### config.mk
export PLATFORM = asap7
export DESIGN_NAME = meta_burst_reader
export DESIGN_NICKNAME = d
export VERILOG_FILES = /design/src/rtl/meta_burst_reader.sv
export SDC_FILE = /design/constraint.sdc
export NUM_CORES = 1
export LEC_CHECK = 0
export ABC_AREA = 0
export CAP_MARGIN = 5
export CORE_MARGIN = 2
export CORE_UTILIZATION = 35
export CORNER = TC
export DETAILED_ROUTE_END_ITERATION = 8
export DONT_BUFFER_PORTS = 1
export GPL_TIMING_DRIVEN = 0
export PLACE_DENSITY = 0.58
export SLEW_MARGIN = 20
export SYNTH_ARGS = -nofsm -noshare
export SYNTH_HDL_FRONTEND = slang
export SYNTH_SLANG_ARGS = --single-unit
### constraint.sdc
# times in ps, capacitances in fF
create_clock -name clk -period 260 [get_ports clk]
set_clock_uncertainty 15 [all_clocks]
set_input_delay 13 -clock clk [delete_from_list [all_inputs] [get_ports clk]]
set_output_delay 13 -clock clk [all_outputs]
set_load 2 [all_outputs]
### src/rtl/meta_burst_reader.sv
// ---------------------------------------------------------------------------
// meta_burst_reader
//
// Per-PE read sequencer placed directly in front of the PE's constant/meta
// ROM (bufferM). A burst command (start address, length-1) is turned into a
// run of sequential ROM addresses. The ROM's one-cycle registered read is
// absorbed by an in-flight stage, and the returned words are queued in a
// small response FIFO that drives a valid/ready stream. Reads are only issued
// while FIFO space is guaranteed (credit = free entries not yet claimed by an
// in-flight read), so downstream backpressure can never drop a word.
//
// Ports
//   clk        in   clock
//   reset      in   asynchronous, active-high reset
//   cmd_valid  in   burst command valid
//   cmd_ready  out  high in IDLE; command taken on cmd_valid && cmd_ready
//   cmd_addr   in   [addrLen]  first word address
//   cmd_len    in   [lenLen]   burst length minus one (0 = one word)
//   rom_addr   out  [addrLen]  ROM read address (current address register)
//   rom_data   in   [dataLen]  ROM read data, valid one edge after rom_addr
//   rsp_valid  out  response FIFO non-empty
//   rsp_ready  in   downstream accepts the head word
//   rsp_data   out  [dataLen]  head word (zero while the FIFO is empty)
//   rsp_last   out  head word is the final word of its burst
//   busy       out  burst active, read in flight, or FIFO non-empty
// ---------------------------------------------------------------------------
module meta_burst_reader #(
    parameter int addrLen    = 10,
    parameter int dataLen    = 32,
    parameter int lenLen     = 8,
    parameter int FIFO_DEPTH = 4    // power of two, >= 2
) (
    input  logic               clk,
    input  logic               reset,
    input  logic               cmd_valid,
    output logic               cmd_ready,
    input  logic [addrLen-1:0] cmd_addr,
    input  logic [lenLen-1:0]  cmd_len,
    output logic [addrLen-1:0] rom_addr,
    input  logic [dataLen-1:0] rom_data,
    output logic               rsp_valid,
    input  logic               rsp_ready,
    output logic [dataLen-1:0] rsp_data,
    output logic               rsp_last,
    output logic               busy
);

    localparam int PTR_W = $clog2(FIFO_DEPTH);
    localparam int CNT_W = PTR_W + 1;
    localparam int SUM_W = CNT_W + 1;

    localparam logic [0:0] S_IDLE  = 1'b0;
    localparam logic [0:0] S_BURST = 1'b1;

    // Sequencer state
    logic [0:0]         r_state;
    logic [addrLen-1:0] r_cur_addr;
    logic [lenLen-1:0]  r_remaining;

    // In-flight read (ROM latency stage)
    logic               r_vld_p1;
    logic               r_last_p1;

    // Response FIFO; each entry is {last, data}
    logic [dataLen:0]   r_mem [FIFO_DEPTH];
    logic [PTR_W-1:0]   r_wptr;
    logic [PTR_W-1:0]   r_rptr;
    logic [CNT_W-1:0]   r_count;

    logic               w_credit_ok;
    logic               w_issue;
    logic               w_push;
    logic               w_pop;
    logic               w_empty;
    logic [dataLen:0]   w_head;

    // Occupied entries plus the one read that may still be in flight must
    // leave room, otherwise the returning word would have nowhere to go.
    assign w_credit_ok = ({1'b0, r_count} + SUM_W'(r_vld_p1)) < SUM_W'(FIFO_DEPTH);
    assign w_issue     = (r_state == S_BURST) && w_credit_ok;
    assign w_empty     = (r_count == '0);
    assign w_push      = r_vld_p1;
    assign w_pop       = !w_empty && rsp_ready;
    assign w_head      = r_mem[r_rptr];

    // ---- Stage 0: command acceptance and address generation ----
    always_ff @(posedge clk or posedge reset) begin
        if (reset) begin
            r_state     <= S_IDLE;
            r_cur_addr  <= '0;
            r_remaining <= '0;
        end else begin
            case (r_state)
                S_IDLE: begin
                    if (cmd_valid) begin
                        r_state     <= S_BURST;
                        r_cur_addr  <= cmd_addr;
                        r_remaining <= cmd_len;
                    end
                end
                S_BURST: begin
                    if (w_issue) begin
                        // Address wraps naturally at 2^addrLen.
                        r_cur_addr  <= r_cur_addr + addrLen'(1);
                        r_remaining <= r_remaining - lenLen'(1);
                        if (r_remaining == '0) begin
                            r_state <= S_IDLE;
                        end
                    end
                end
                default: begin
                    r_state <= S_IDLE;
                end
            endcase
        end
    end

    // ---- Stage 1: read in flight, ROM registers data for the issued address ----
    always_ff @(posedge clk or posedge reset) begin
        if (reset) begin
            r_vld_p1 <= 1'b0;
        end else begin
            r_vld_p1 <= w_issue;
        end
    end

    always_ff @(posedge clk) begin
        if (w_issue) begin
            r_last_p1 <= (r_remaining == '0);
        end
    end

    // ---- Stage 2: capture returned word into the response FIFO ----
    always_ff @(posedge clk) begin
        if (w_push) begin
            r_mem[r_wptr] <= {r_last_p1, rom_data};
        end
    end

    always_ff @(posedge clk or posedge reset) begin
        if (reset) begin
            r_wptr  <= '0;
            r_rptr  <= '0;
            r_count <= '0;
        end else begin
            if (w_push) begin
                r_wptr <= r_wptr + PTR_W'(1);
            end
            if (w_pop) begin
                r_rptr <= r_rptr + PTR_W'(1);
            end
            case ({w_push, w_pop})
                2'b10:   r_count <= r_count + CNT_W'(1);
                2'b01:   r_count <= r_count - CNT_W'(1);
                default: r_count <= r_count;
            endcase
        end
    end

    // Outputs. The head is masked while empty so a flushed FIFO shows zero
    // rather than whatever stale word the storage still holds.
    assign cmd_ready = (r_state == S_IDLE);
    assign rom_addr  = r_cur_addr;
    assign rsp_valid = !w_empty;
    assign rsp_data  = w_empty ? '0 : w_head[dataLen-1:0];
    assign rsp_last  = !w_empty && w_head[dataLen];
    assign busy      = (r_state == S_BURST) || r_vld_p1 || !w_empty;

endmodule
# Yosys cells after proc, flatten, opt, wreduce, memory -nomap -nowiden
# Memories as Yosys holds them, arrays and structs flattened.
# Index checks and enable logic that the tools add are counted.
# totals
elab_cells	46
ramBits	132
out_inout_bits	46
in_bits	54
ff_bits	28
mem_count	1
# mem_list
name	depth	word_bits	rd	rd_clocked_by_memory_dff	wr	line	text
r_mem	4	33	1	0	1	65	logic [dataLen:0] r_mem [FIFO_DEPTH];
# classes
muxes	14
n_addsub	7
order_cmp	1
reduce_logical	10
eq_ne	4
n_bitwise	1
# ops
op	count
32-bit two-way mux	1
10-bit two-way mux	2
10-bit one-hot mux with 2 select lines	1
8-bit two-way mux	2
8-bit one-hot mux with 2 select lines	1
10-bit by 1-bit adder with 10-bit output (second input constant)	1
8-bit logical NOT	1
8-bit by 1-bit subtractor with 8-bit output (second input constant)	1
3-bit one-hot mux with 2 select lines	1
1-bit two-way mux	5
2-bit by 1-bit adder with 2-bit output (second input constant)	2
3-bit by 1-bit adder with 4-bit output	1
4-bit by 3-bit less-than comparator with 1-bit output (second input constant)	1
3-bit by 1-bit adder with 3-bit output (second input constant)	1
1-bit logical AND	3
3-bit logical NOT	1
3-bit by 1-bit subtractor with 3-bit output (second input constant)	1
2-bit by 1-bit equality test with 1-bit output (second input constant)	1
2-bit equality test (second input constant)	1
1-bit logical OR	2
2-bit by 1-bit inequality test with 1-bit output (second input constant)	1
2-bit inequality test (second input constant)	1
1-bit one-hot mux with 2 select lines	1
2-bit AND reduction	1
3 further kinds	3

# Depth between registers and ports, before layout
# Gate-level depths: netlist of the first run.
# depth
word_depth	5
depth_mapped	6
mapped_depth_nobuf	5

# Worst setup path after synthesis of the first run
# No wires, ideal clock.
# synth_timing
path_kind	register to register
start	reg r_vld_p1
end	mem r_mem[3][32] in the netlist's numbering
n_path_buf	2
setup_slack_ps	-6.7
setup_time_ps	18.1
arrival_time_ps	233.6
period_less_slack_ps	266.7
required_time_ps	226.9
stages_incl_launch_ff	6
cell_sequence	DFFASRHQNx1 -> INVx1 -> AND3x1 -> BUFx2 -> BUFx2 -> OA21x2
# synth_between
elab_chain_len	2
# synth_rtl
item	line	text
from (decl)	61	logic r_vld_p1;
from (signal assigned)	123	r_vld_p1 <= w_issue;
1-bit two-way mux	135	if (w_push) begin
1-bit two-way mux (implied by the code)	136	r_mem[r_wptr] <= {r_last_p1, rom_data};
to (decl)	65	
# Every way passes these cells.

# Worst setup path in the final report of the first run
# layout_timing
start	reg r_rptr[0]
end	out rsp_data[30]
# layout_between
elab_chain_len	2
# layout_rtl
item	line	text
from (decl)	67	logic [PTR_W-1:0] r_rptr;
from (signal assigned)	150	r_rptr <= r_rptr + PTR_W'(1);
memory 4 x 33 bit	--	
32-bit two-way mux	165	assign rsp_data = w_empty ? '0 : w_head[dataLen-1:0];
to (decl)	43	output logic [dataLen-1:0] rsp_data,
# Every way passes these cells.

==> results of run 1 <==
==> layout make-up <==
class                   count  share of cell area
flip-flops and latches    160              0.3199
repair buffers            319              0.1602
clock inverters            10             0.01075
well taps                 130             0.02474
tie cells                  27            0.007708
clock buffers              22             0.03150
plain buffers              65             0.05462
inverters                 101             0.03045
multi-input cells         549              0.3601
==> per-layer routing <==
metal  part of all wire  GRT usage
M7                    0          0
M6                    0          0
M5                0.032    0.01942
M4                0.080    0.02395
M3                 0.48     0.1426
M2                 0.40     0.1642
==> power by group <==
| part | internal [mW] | switching [mW] |
|---|---|---|
| Clock | 0.415 | 0.317 |
| Combinational | 1.43 | 1.29 |
| Sequential | 1.38 | 0.274 |
==> registers in the layout, indices dropped and copies added (netlist names) <==
signal	cells
r_remaining	8
r_last_p1	1
r_count	3
r_mem	132
r_wptr	2
r_vld_p1	1
r_state	1
rom_addr	10
r_rptr	2
==> worst max-delay path, cell delays in order (launching register included) <==
cell,delay [ps]
DFFASRHQNx1,61
BUFx6f,27
BUFx12f,24
BUFx6f,22
OA211x2,33
OA21x2,29
==> cells in the final DEF (no fill, tap or decap), types with 3 or more instances in the layout <==
master	netlist	final
BUFx2	55	287
AOI22x1	3	3
AND3x1	14	10
TIEHIx1	1	27
INVx1	99	95
OR5x1	3	3
BUFx24	0	3
BUFx10	0	16
OAI21x1	6	6
BUFx12f	0	8
OA21x2	42	42
AO21x1	136	136
OR4x1	3	3
BUFx4f	0	17
INVx3	1	3
INVx5	0	5
AND5x2	0	3
BUFx3	10	47
AND3x4	0	4
NAND2x1	78	76
AND4x1	6	6
XNOR2x2	7	7
BUFx6f	0	27
OA211x2	71	71
OA222x2	3	3
OR3x1	9	8
NOR2x1	134	134
DFFHQNx1	133	133
DFFASRHQNx1	27	27
==> worst min-delay path by stage <==
stage / slack, ps / depth (start not counted) / from / end
after floorplan: 4 / 2 / cmd_addr[5] / rom_addr[5]
final: 3 / 6 / cmd_len[1] / r_remaining[1]
after global routing: -0.6 / 6 / cmd_len[1] / r_remaining[1]
after global placement: 5 / 2 / cmd_addr[5] / rom_addr[5]
after CTS: -57 / 4 / cmd_addr[1] / rom_addr[1]
after detailed placement: 5 / 2 / cmd_addr[5] / rom_addr[5]
==> cells by family after synthesis <==
kind of cell / Yosys count / synth area share
buffers and inverters: 166 / 0.08346
xor gates and xnor gates: 8 / 0.01146
and+or+nand+nor: 263 / 0.2109
other: 1 / 0.0003906
DFF: 160 / 0.4378
AOI/OAI and AO/OA: 277 / 0.2560
==> what timing repair did <==
action | in CTS | in global routing
hold buffers | 219 | 60
setup buffers | 25 | 15
endpoints found under the hold margin | 179 | 34
endpoints found under the setup margin | 175 | 158
cloned | 3 | 0
gates resized for setup | 126 | 44
pin swaps | 19 | 7
==> summary.md, run 1 <==
| Metric | Value |
|---|---|
| Outcome | `complete, but fails checks` |
| Failing checks | `negative setup slack` |
| Slew HR | `0.6360` |
| Pre-Repair DR Iteration Count | `4` |
| Period minus WS final | `319.7 ps` |
| Antenna cells | `0` |
| DRC errors left | `0` |
| Vias | `9135` |
| Total Wirelength | `2950 um` |
| Core Region | `312.7 sq um` |
| Chip Width | `21.89 um` |
| IO Port Bufs | `0` |
| CP Class | `register to primary output` |
| Final antenna-violating net count | `0` |
| Max Slew Vio Count | `0` |
| Number of cells in the finished layout apart from fillers | `1383` |
| CTS max path bufs | `2` |
| Hold_ws | `3.231 ps` |
| Synth async-reset ratio | `0.1688` |
| Flops & latches, synth | `160` |
| Final Setup Violations | `54` |
| Primary FF master, synth | `DFFHQNx1` |
| Hpwl dp | `1876 um` |
| # fillers | `1589` |
| Mean Syn Cell Area | `0.1280 sq um` |
| Layout cell share with drive strength beyond 1 | `0.4573` |
| P_leak | `132.2 nW` |
| Footprint of the multi-input gates | `55.17 sq um` |
| Fin util | `0.4899` |
| CTS tree | `done` |
| Worst-path clk slew | `18 ps` |
| Worst-Margin Slew | `116.5 ps` |
| Routed length on M4 | `237 um` |
| Placement Rows | `65` |
| Worst R2R Start | `r_state` |
| CTS sink cnt | `160` |
| Worst-Skew Late Latency | `88 ps` |
| Netlist cell types | `41` |
| Flop-to-flop setup slack | `-27 ps` |
| CTS H-tree depth | `4` |
| Routed WL per cell | `2.133 um` |
| Top post-synthesis cells by area | `DFFHQNx1, AO21x1, NOR2x1` |
| Largest net degree at the start of global routing | `26` |
| First-pass GRT wire length | `4369 um` |
| Placed cell areas | `116.9 sq um` |
| Total GRT Usage | `0.07201` |
| Count leader, synth | `AO21x1` |
| M2 wire length | `1194 um` |
| Final worst slack | `-59.69 ps` |
| R2R depth | `6` |
| Maxcap violations | `0` |
| Area Overhead vs Synth | `36.82%` |
| Tot Pwr | `5.103 mW` |
| Design Area, Final | `153.2 sq um` |
| Area leader, netlist | `DFFHQNx1` |
| Starting Density | `0.3580` |
| Syn Std Cell Area | `112.0 sq um` |
| Hold Vio Cnt, Final | `0` |
| Vias/cell | `6.605` |
| Nets | `1294` |
| Setup tns final | `-2279 ps` |
| PwrDens | `33310 nW/um^2` |
| Register area | `49.02 sq um` |
| Dpl ws | `-37.46 ps` |
| CP Max Fanout | `10` |
| I/O Pins | `100` |
| Mapped Cells | `875` |
| Unrepaired setup endpoints after global routing | `true` |
| Reg-to-reg endpoint | `r_remaining[6]` |
| CP Capture Type | `primary output` |
| Commonest cells post-synth | `AO21x1, NOR2x1, DFFHQNx1` |
| FMAX | `3128 MHz` |
| Worst Hold Class | `input pin to register` |
| Register area share after synthesis | `0.4378` |
| Yosys top cell area share | `0.3464` |
| Cts bufs inserted | `17` |
| Period utilisation layout | `1.230` |
| Data arrival, critical path | `292 ps` |
| CP Launch Type | `register` |
| YS warnings | `1` |
| Grt total ovfl | `0` |
| Peak VDD IR | `0.01070 V` |
| Drt initial violations | `208` |
| CP Launch Point | `r_rptr[0]` |
| Vias in the first global route | `8199` |
| Die Area | `479.0 sq um` |
| RePlAce Congestion | `0.5523` |
| Chip height | `21.89 um` |
| Crit path to | `rsp_data[30]` |
| Clk root buf | `BUFx4` |
| M3 wire length | `1425 um` |
| Cells after DPL | `1031` |
| Worst Path Required | `232 ps` |
No activity file was read; power rests on OpenSTA's default activity.
==> inputs of run 2 (changes only) <==
--- a/config.mk
+++ b/config.mk
@@ -12,7 +12,7 @@
 export CORNER = TC
 export DETAILED_ROUTE_END_ITERATION = 8
 export DONT_BUFFER_PORTS = 1
-export GPL_TIMING_DRIVEN = 0
+export GPL_TIMING_DRIVEN = 1
 export PLACE_DENSITY = 0.58
 export SLEW_MARGIN = 20
 export SYNTH_ARGS = -nofsm -noshare
==> run 2 against run 1 <==
  * The flow still finishes with violations (negative setup slack)
  * Critical path type unchanged
  * Critical endpoint is now rsp_data[4]
  * Largest cell class unchanged
  * Largest power group unchanged
  * Worst setup slack improved by 2.7 ps
  * Utilization shrank 2.3 points
  * Non-clock buffer count decreased by 46
  * Register-to-register slack gained 23 ps
  * Critical path depth unchanged
  * Routed wire length is 11% lower
  * Total power decreased by 5.5%
  * Sequential cell count unchanged
  * Die area is the same
  * Final cell count down 3.5%
==> summary.md, run 2 (same netlist as run 1, synthesis figures left out) <==
| Metric | Value |
|---|---|
| Period utilisation layout | `1.219` |
| I/O Pins | `100` |
| Outcome | `complete, but fails checks` |
| Nets | `1247` |
| First-pass GRT wire length | `3930 um` |
| Worst-Skew Late Latency | `86 ps` |
| Drt initial violations | `178` |
| Cts bufs inserted | `17` |
| CP Launch Type | `register` |
| Hold Vio Cnt, Final | `0` |
| Final worst slack | `-57.03 ps` |
| Footprint of the multi-input gates | `54.24 sq um` |
| Vias | `8596` |
| Hpwl dp | `1597 um` |
| Chip height | `21.89 um` |
| CP Class | `register to primary output` |
| M3 wire length | `1252 um` |
| Pre-Repair DR Iteration Count | `4` |
| Most frequent cells in the layout | `BUFx2, AO21x1, NOR2x1` |
| Dpl ws | `-4.723 ps` |
| Tot Pwr | `4.823 mW` |
| Max Slew Vio Count | `0` |
| Grt total ovfl | `0` |
| CP Max Fanout | `7` |
| Vias/cell | `6.444` |
| Placement Rows | `65` |
| Slowest-stage cell, CP | `DFFASRHQNx1` |
| Worst-Margin Slew | `124.8 ps` |
| CTS sink cnt | `160` |
| M2 wire length | `1092 um` |
| Final Setup Violations | `37` |
| Period minus WS final | `317.0 ps` |
| Commonest non-fill, non-tap cell in the layout | `BUFx2` |
| Die Area | `479.0 sq um` |
| Area Overhead vs Synth | `30.52%` |
| Worst Hold Class | `input pin to register` |
| DRC errors left | `0` |
| Worst Path Required | `232 ps` |
| Clk root buf | `BUFx4` |
| Final antenna-violating net count | `0` |
| Slew HR | `0.6099` |
| Routed WL per cell | `1.964 um` |
| RePlAce Congestion | `0.5510` |
| Vias in the first global route | `7651` |
| Total Wirelength | `2620 um` |
| Failing checks | `negative setup slack` |
| Routed length on M4 | `187 um` |
| Antenna cells | `0` |
| Worst-path clk slew | `17 ps` |
| CTS H-tree depth | `4` |
| Highest metal used | `M5` |
| Maxcap violations | `0` |
| Starting Density | `0.3580` |
| FMAX | `3154 MHz` |
| CTS max path bufs | `2` |
| Data arrival, critical path | `289 ps` |
| IO Port Bufs | `0` |
| Placed cell areas | `118.2 sq um` |
| Peak VDD IR | `0.007032 V` |
| Unrepaired setup endpoints after global routing | `true` |
| # fillers | `1560` |
| Core Region | `312.7 sq um` |
| Layout cell share with drive strength beyond 1 | `0.4336` |
| CP Cell Sequence | `BUFx3, INVx2, OR3x2, BUFx6f, OA21x2` |
| PwrDens | `33000 nW/um^2` |
| Chip Width | `21.89 um` |
| Total GRT Usage | `0.06343` |
| Max incr delay on CP | `60 ps` |
| CP Capture Type | `primary output` |
| P_leak | `122.2 nW` |
| Design Area, Final | `146.2 sq um` |
| Register area | `49.02 sq um` |
| Max reg flops | `132` |
| Largest net degree at the start of global routing | `45` |
| Flop-to-flop setup slack | `-4 ps` |
| Most flop-heavy register | `r_mem` |
| CTS tree | `done` |
run 2: cell types whose count changed in the layout (fill, tap and decap cells not counted), sizes merged:
cell,change
AO31,-1
CKINVDC,-3
INV,+1
BUF,-46
run 2: worst paths after layout:
check / cells past startpoint / endpoint / from
worst max-delay path: 5 / rsp_data[4] / r_count[1]
worst min register to register: 2 / r_mem[3][32] / r_mem[3][32]
worst max register to register: 5 / r_remaining[0] / r_count[0]
max in group asynchronous: 7 / rom_addr[6] / reset
min in group asynchronous: 7 / rom_addr[0] / reset
worst min-delay path: 7 / r_remaining[5] / cmd_len[5]
run 2: routing by layer:
| metal | vias to the layer above | track usage |
|---|---|---|
| M3 | 348 | 0.1253 |
| M6 | 0 | 0 |
| M7 | - | 0 |
| M1 | 3526 | - |
| M5 | 0 | 0.01959 |
| M4 | 78 | 0.01889 |
| M2 | 4644 | 0.1449 |
run 2: area by class of cell:
class / count / area share
clock buffers: 22 / 0.03013
well taps: 130 / 0.02594
inverters: 101 / 0.03103
clock inverters: 8 / 0.004389
multi-input cells: 548 / 0.3711
repair buffers: 338 / 0.1939
flip-flops and latches: 160 / 0.3354
tie cells: 27 / 0.008081
run 2: critical path, delay by kind of cell, from the launching register on:
family,cells,cell delay (ps)
AOI/OAI and AO/OA,1,23
buffers and inverters,3,63
DFF,1,60
and+or+nand+nor,1,53
run 2: metrics by stage:
step           hold WS (ps)  TNS (ps)  utilization  std cells
6_report              3.919     -1871       0.4673       1334
5_1_grt              0.3560     -2387       0.4673       1334
4_1_cts              -66.09     -2012       0.4504       1273
3_5_place_dp          5.682    -112.5       0.3780       1019
3_3_place_gp          5.079    -68.37       0.3780       1019
2_1_floorplan         4.347         0            -        901
run 2: repair_timing:
item                                   4_1_cts  5_1_grt
pin swaps                                    9       14
cloned                                       2        3
hold buffers                               213       53
endpoints found under the hold margin      179       19
setup endpoints to repair                  159      171
setup buffers                                9        7
gates resized for setup                     23       17
run 2: power breakdown:
part / total [mW] / internal, mW / leakage (nW) / switching, mW
Sequential: 1.66 / 1.38 / 35.3 / 0.274
Clock: 0.643 / 0.363 / 7.28 / 0.280
Combinational: 2.52 / 1.32 / 79.7 / 1.20
Total: 4.82 / 3.07 / 122 / 1.75
==> inputs of run 3 (changes only) <==
--- a/config.mk
+++ b/config.mk
@@ -14,6 +14,7 @@
 export DONT_BUFFER_PORTS = 1
 export GPL_TIMING_DRIVEN = 1
 export PLACE_DENSITY = 0.58
+export RECOVER_POWER = 100
 export SLEW_MARGIN = 20
 export SYNTH_ARGS = -nofsm -noshare
 export SYNTH_HDL_FRONTEND = slang
==> run 3 against run 2 <==
  * Die area unchanged
  * Sequential cell count unchanged
  * Critical endpoint unchanged
  * Sequential power about the same
  * The run still ends with negative setup slack unresolved
==> summary.md, run 3 (same netlist as run 1, synthesis figures left out) <==
| Metric | Value |
|---|---|
| Area Overhead vs Synth | `30.34%` |
| Commonest non-fill, non-tap cell in the layout | `BUFx2` |
| First-pass GRT wire length | `3930 um` |
| Routed WL per cell | `1.966 um` |
| Slew HR | `0.6083` |
| Unrepaired setup endpoints after global routing | `true` |
| Clk root buf | `BUFx4` |
| Max incr delay on CP | `60 ps` |
| CP Class | `register to primary output` |
| Hpwl dp | `1597 um` |
| CP top delay family | `buffers and inverters` |
| Pre-Repair DR Iteration Count | `4` |
| Layout cell share with drive strength beyond 1 | `0.4336` |
| Worst Path Required | `232 ps` |
| WHS Path Cells | `7` |
| Failing checks | `negative setup slack` |
| Nets | `1247` |
| Worst-path clk slew | `17 ps` |
| P_leak | `121.8 nW` |
| Period minus WS final | `317.1 ps` |
| Most frequent cells in the layout | `BUFx2, AO21x1, NOR2x1` |
| CP Launch Point | `r_count[1]` |
| Worst R2R Start | `r_vld_p1` |
| Fin util | `0.4667` |
| CTS H-tree depth | `4` |
| Vias in the first global route | `7651` |
| Hold path start | `cmd_len[5]` |
| Max reg flops | `132` |
| CTS tree | `done` |
| Vias | `8612` |
| Chip height | `21.89 um` |
| CTS sink cnt | `160` |
| Total Wirelength | `2622 um` |
| PwrDens | `32980 nW/um^2` |
| Data arrival, critical path | `289 ps` |
| Worst-Skew Late Latency | `86 ps` |
| Period utilisation layout | `1.220` |
| Final Setup Violations | `53` |
| Final worst slack | `-57.09 ps` |
| I/O Pins | `100` |
| Hold Vio Cnt, Final | `0` |
| Core Region | `312.7 sq um` |
| FMAX | `3154 MHz` |
| Maxcap violations | `0` |
| R2R depth | `6` |
| Slowest-stage cell, CP | `DFFASRHQNx1` |
| Design Area, Final | `145.9 sq um` |
| Buf/Inv on CP | `3` |
| Placed cell areas | `118.2 sq um` |
| CP Launch Type | `register` |
| CP Cell Sequence | `BUFx3, INVx2, OR3x2, BUFx6f, OA21x2` |
| Die Area | `479.0 sq um` |
| Cts bufs inserted | `17` |
| Antenna cells | `0` |
| Starting Density | `0.3580` |
| Dpl ws | `-4.723 ps` |
| CP Capture Type | `primary output` |
| IO Port Bufs | `0` |
| RePlAce Congestion | `0.5510` |
| Placement Rows | `65` |
| Peak VDD IR | `0.006857 V` |
| CP Max Fanout | `7` |
| Total GRT Usage | `0.06343` |
| CTS max path bufs | `2` |
| Setup tns final | `-1925 ps` |
| Chip Width | `21.89 um` |
| Vias/cell | `6.456` |
| Drt initial violations | `178` |
| Worst Hold Class | `input pin to register` |
| Largest net degree at the start of global routing | `45` |
| Max Slew Vio Count | `0` |
| Worst path depth | `5` |
| Outcome | `complete, but fails checks` |
| DRC errors left | `0` |
| Worst-Margin Slew | `125.3 ps` |
| Grt total ovfl | `0` |
| Most flop-heavy register | `r_mem` |
| Final antenna-violating net count | `0` |
run 3: changes by cell type in the layout (fill, tap and decap cells not counted):
| cell | before | now |
|---|---|---|
| BUFx2 | 267 | 273 |
| BUFx6f | 16 | 14 |
| BUFx3 | 45 | 41 |
run 3: cell type report:
class / count / area (sq um)
Clock buffer: 22 / 4.403
Clock inverter: 8 / 0.6415
Fill cell: 1562 / 166.8
Inverter: 101 / 4.534
Multi-Input combinational cell: 548 / 54.24
Sequential cell: 160 / 49.02
Tap cell: 130 / 3.791
Tie cell: 27 / 1.181
Timing Repair Buffer: 338 / 28.14
run 3: report_power, final:
| part | switching [mW] | leakage [nW] | internal (mW) | total (mW) |
|---|---|---|---|---|
| registers | 0.274 | 35.3 | 1.38 | 1.66 |
| clock network | 0.280 | 7.28 | 0.363 | 0.643 |
| logic | 1.20 | 79.2 | 1.32 | 2.51 |
run 3: timing repair:
item	CTS	global route
pin swaps	9	14
gates resized for setup	23	17
hold buffers	213	53
cloned	2	3
endpoints found under the setup margin	159	171
hold endpoints to repair	179	19
setup buffers	9	7
run 3: path summary, 6_finish.rpt:
| path | endpoint | slack, ps |
|---|---|---|
| setup / recovery | rsp_data[4] | -57 |
| hold / removal | r_remaining[5] | 4 |
| setup reg to reg | rom_addr[8] | -8 |
| hold reg to reg | r_mem[3][32] | 53 |
| max in group asynchronous | rom_addr[6] | 171 |
| min in group asynchronous | rom_addr[0] | 16 |
run 3: through the flow:
stage                     cells  hold slack [ps]  power (mW)
after global routing       1334           0.3560       5.013
after detailed placement   1019            5.682       3.978
final                      1334            3.910       4.813
after global placement     1019            5.079       3.967
after floorplan             901            4.347       3.641
after CTS                  1273           -66.09       4.782
run 3: metal layers:
metal | GRT usage | routed length (um)
M7 | 0 | 0
M6 | 0 | 0
M5 | 0.01959 | 87
M4 | 0.01889 | 188
M3 | 0.1253 | 1254
M2 | 0.1449 | 1092
run 3: worst min-delay path: cells and delay by family:
kind,cells,cell delay (ps)
compound gates,2,19
buf+inv,5,86
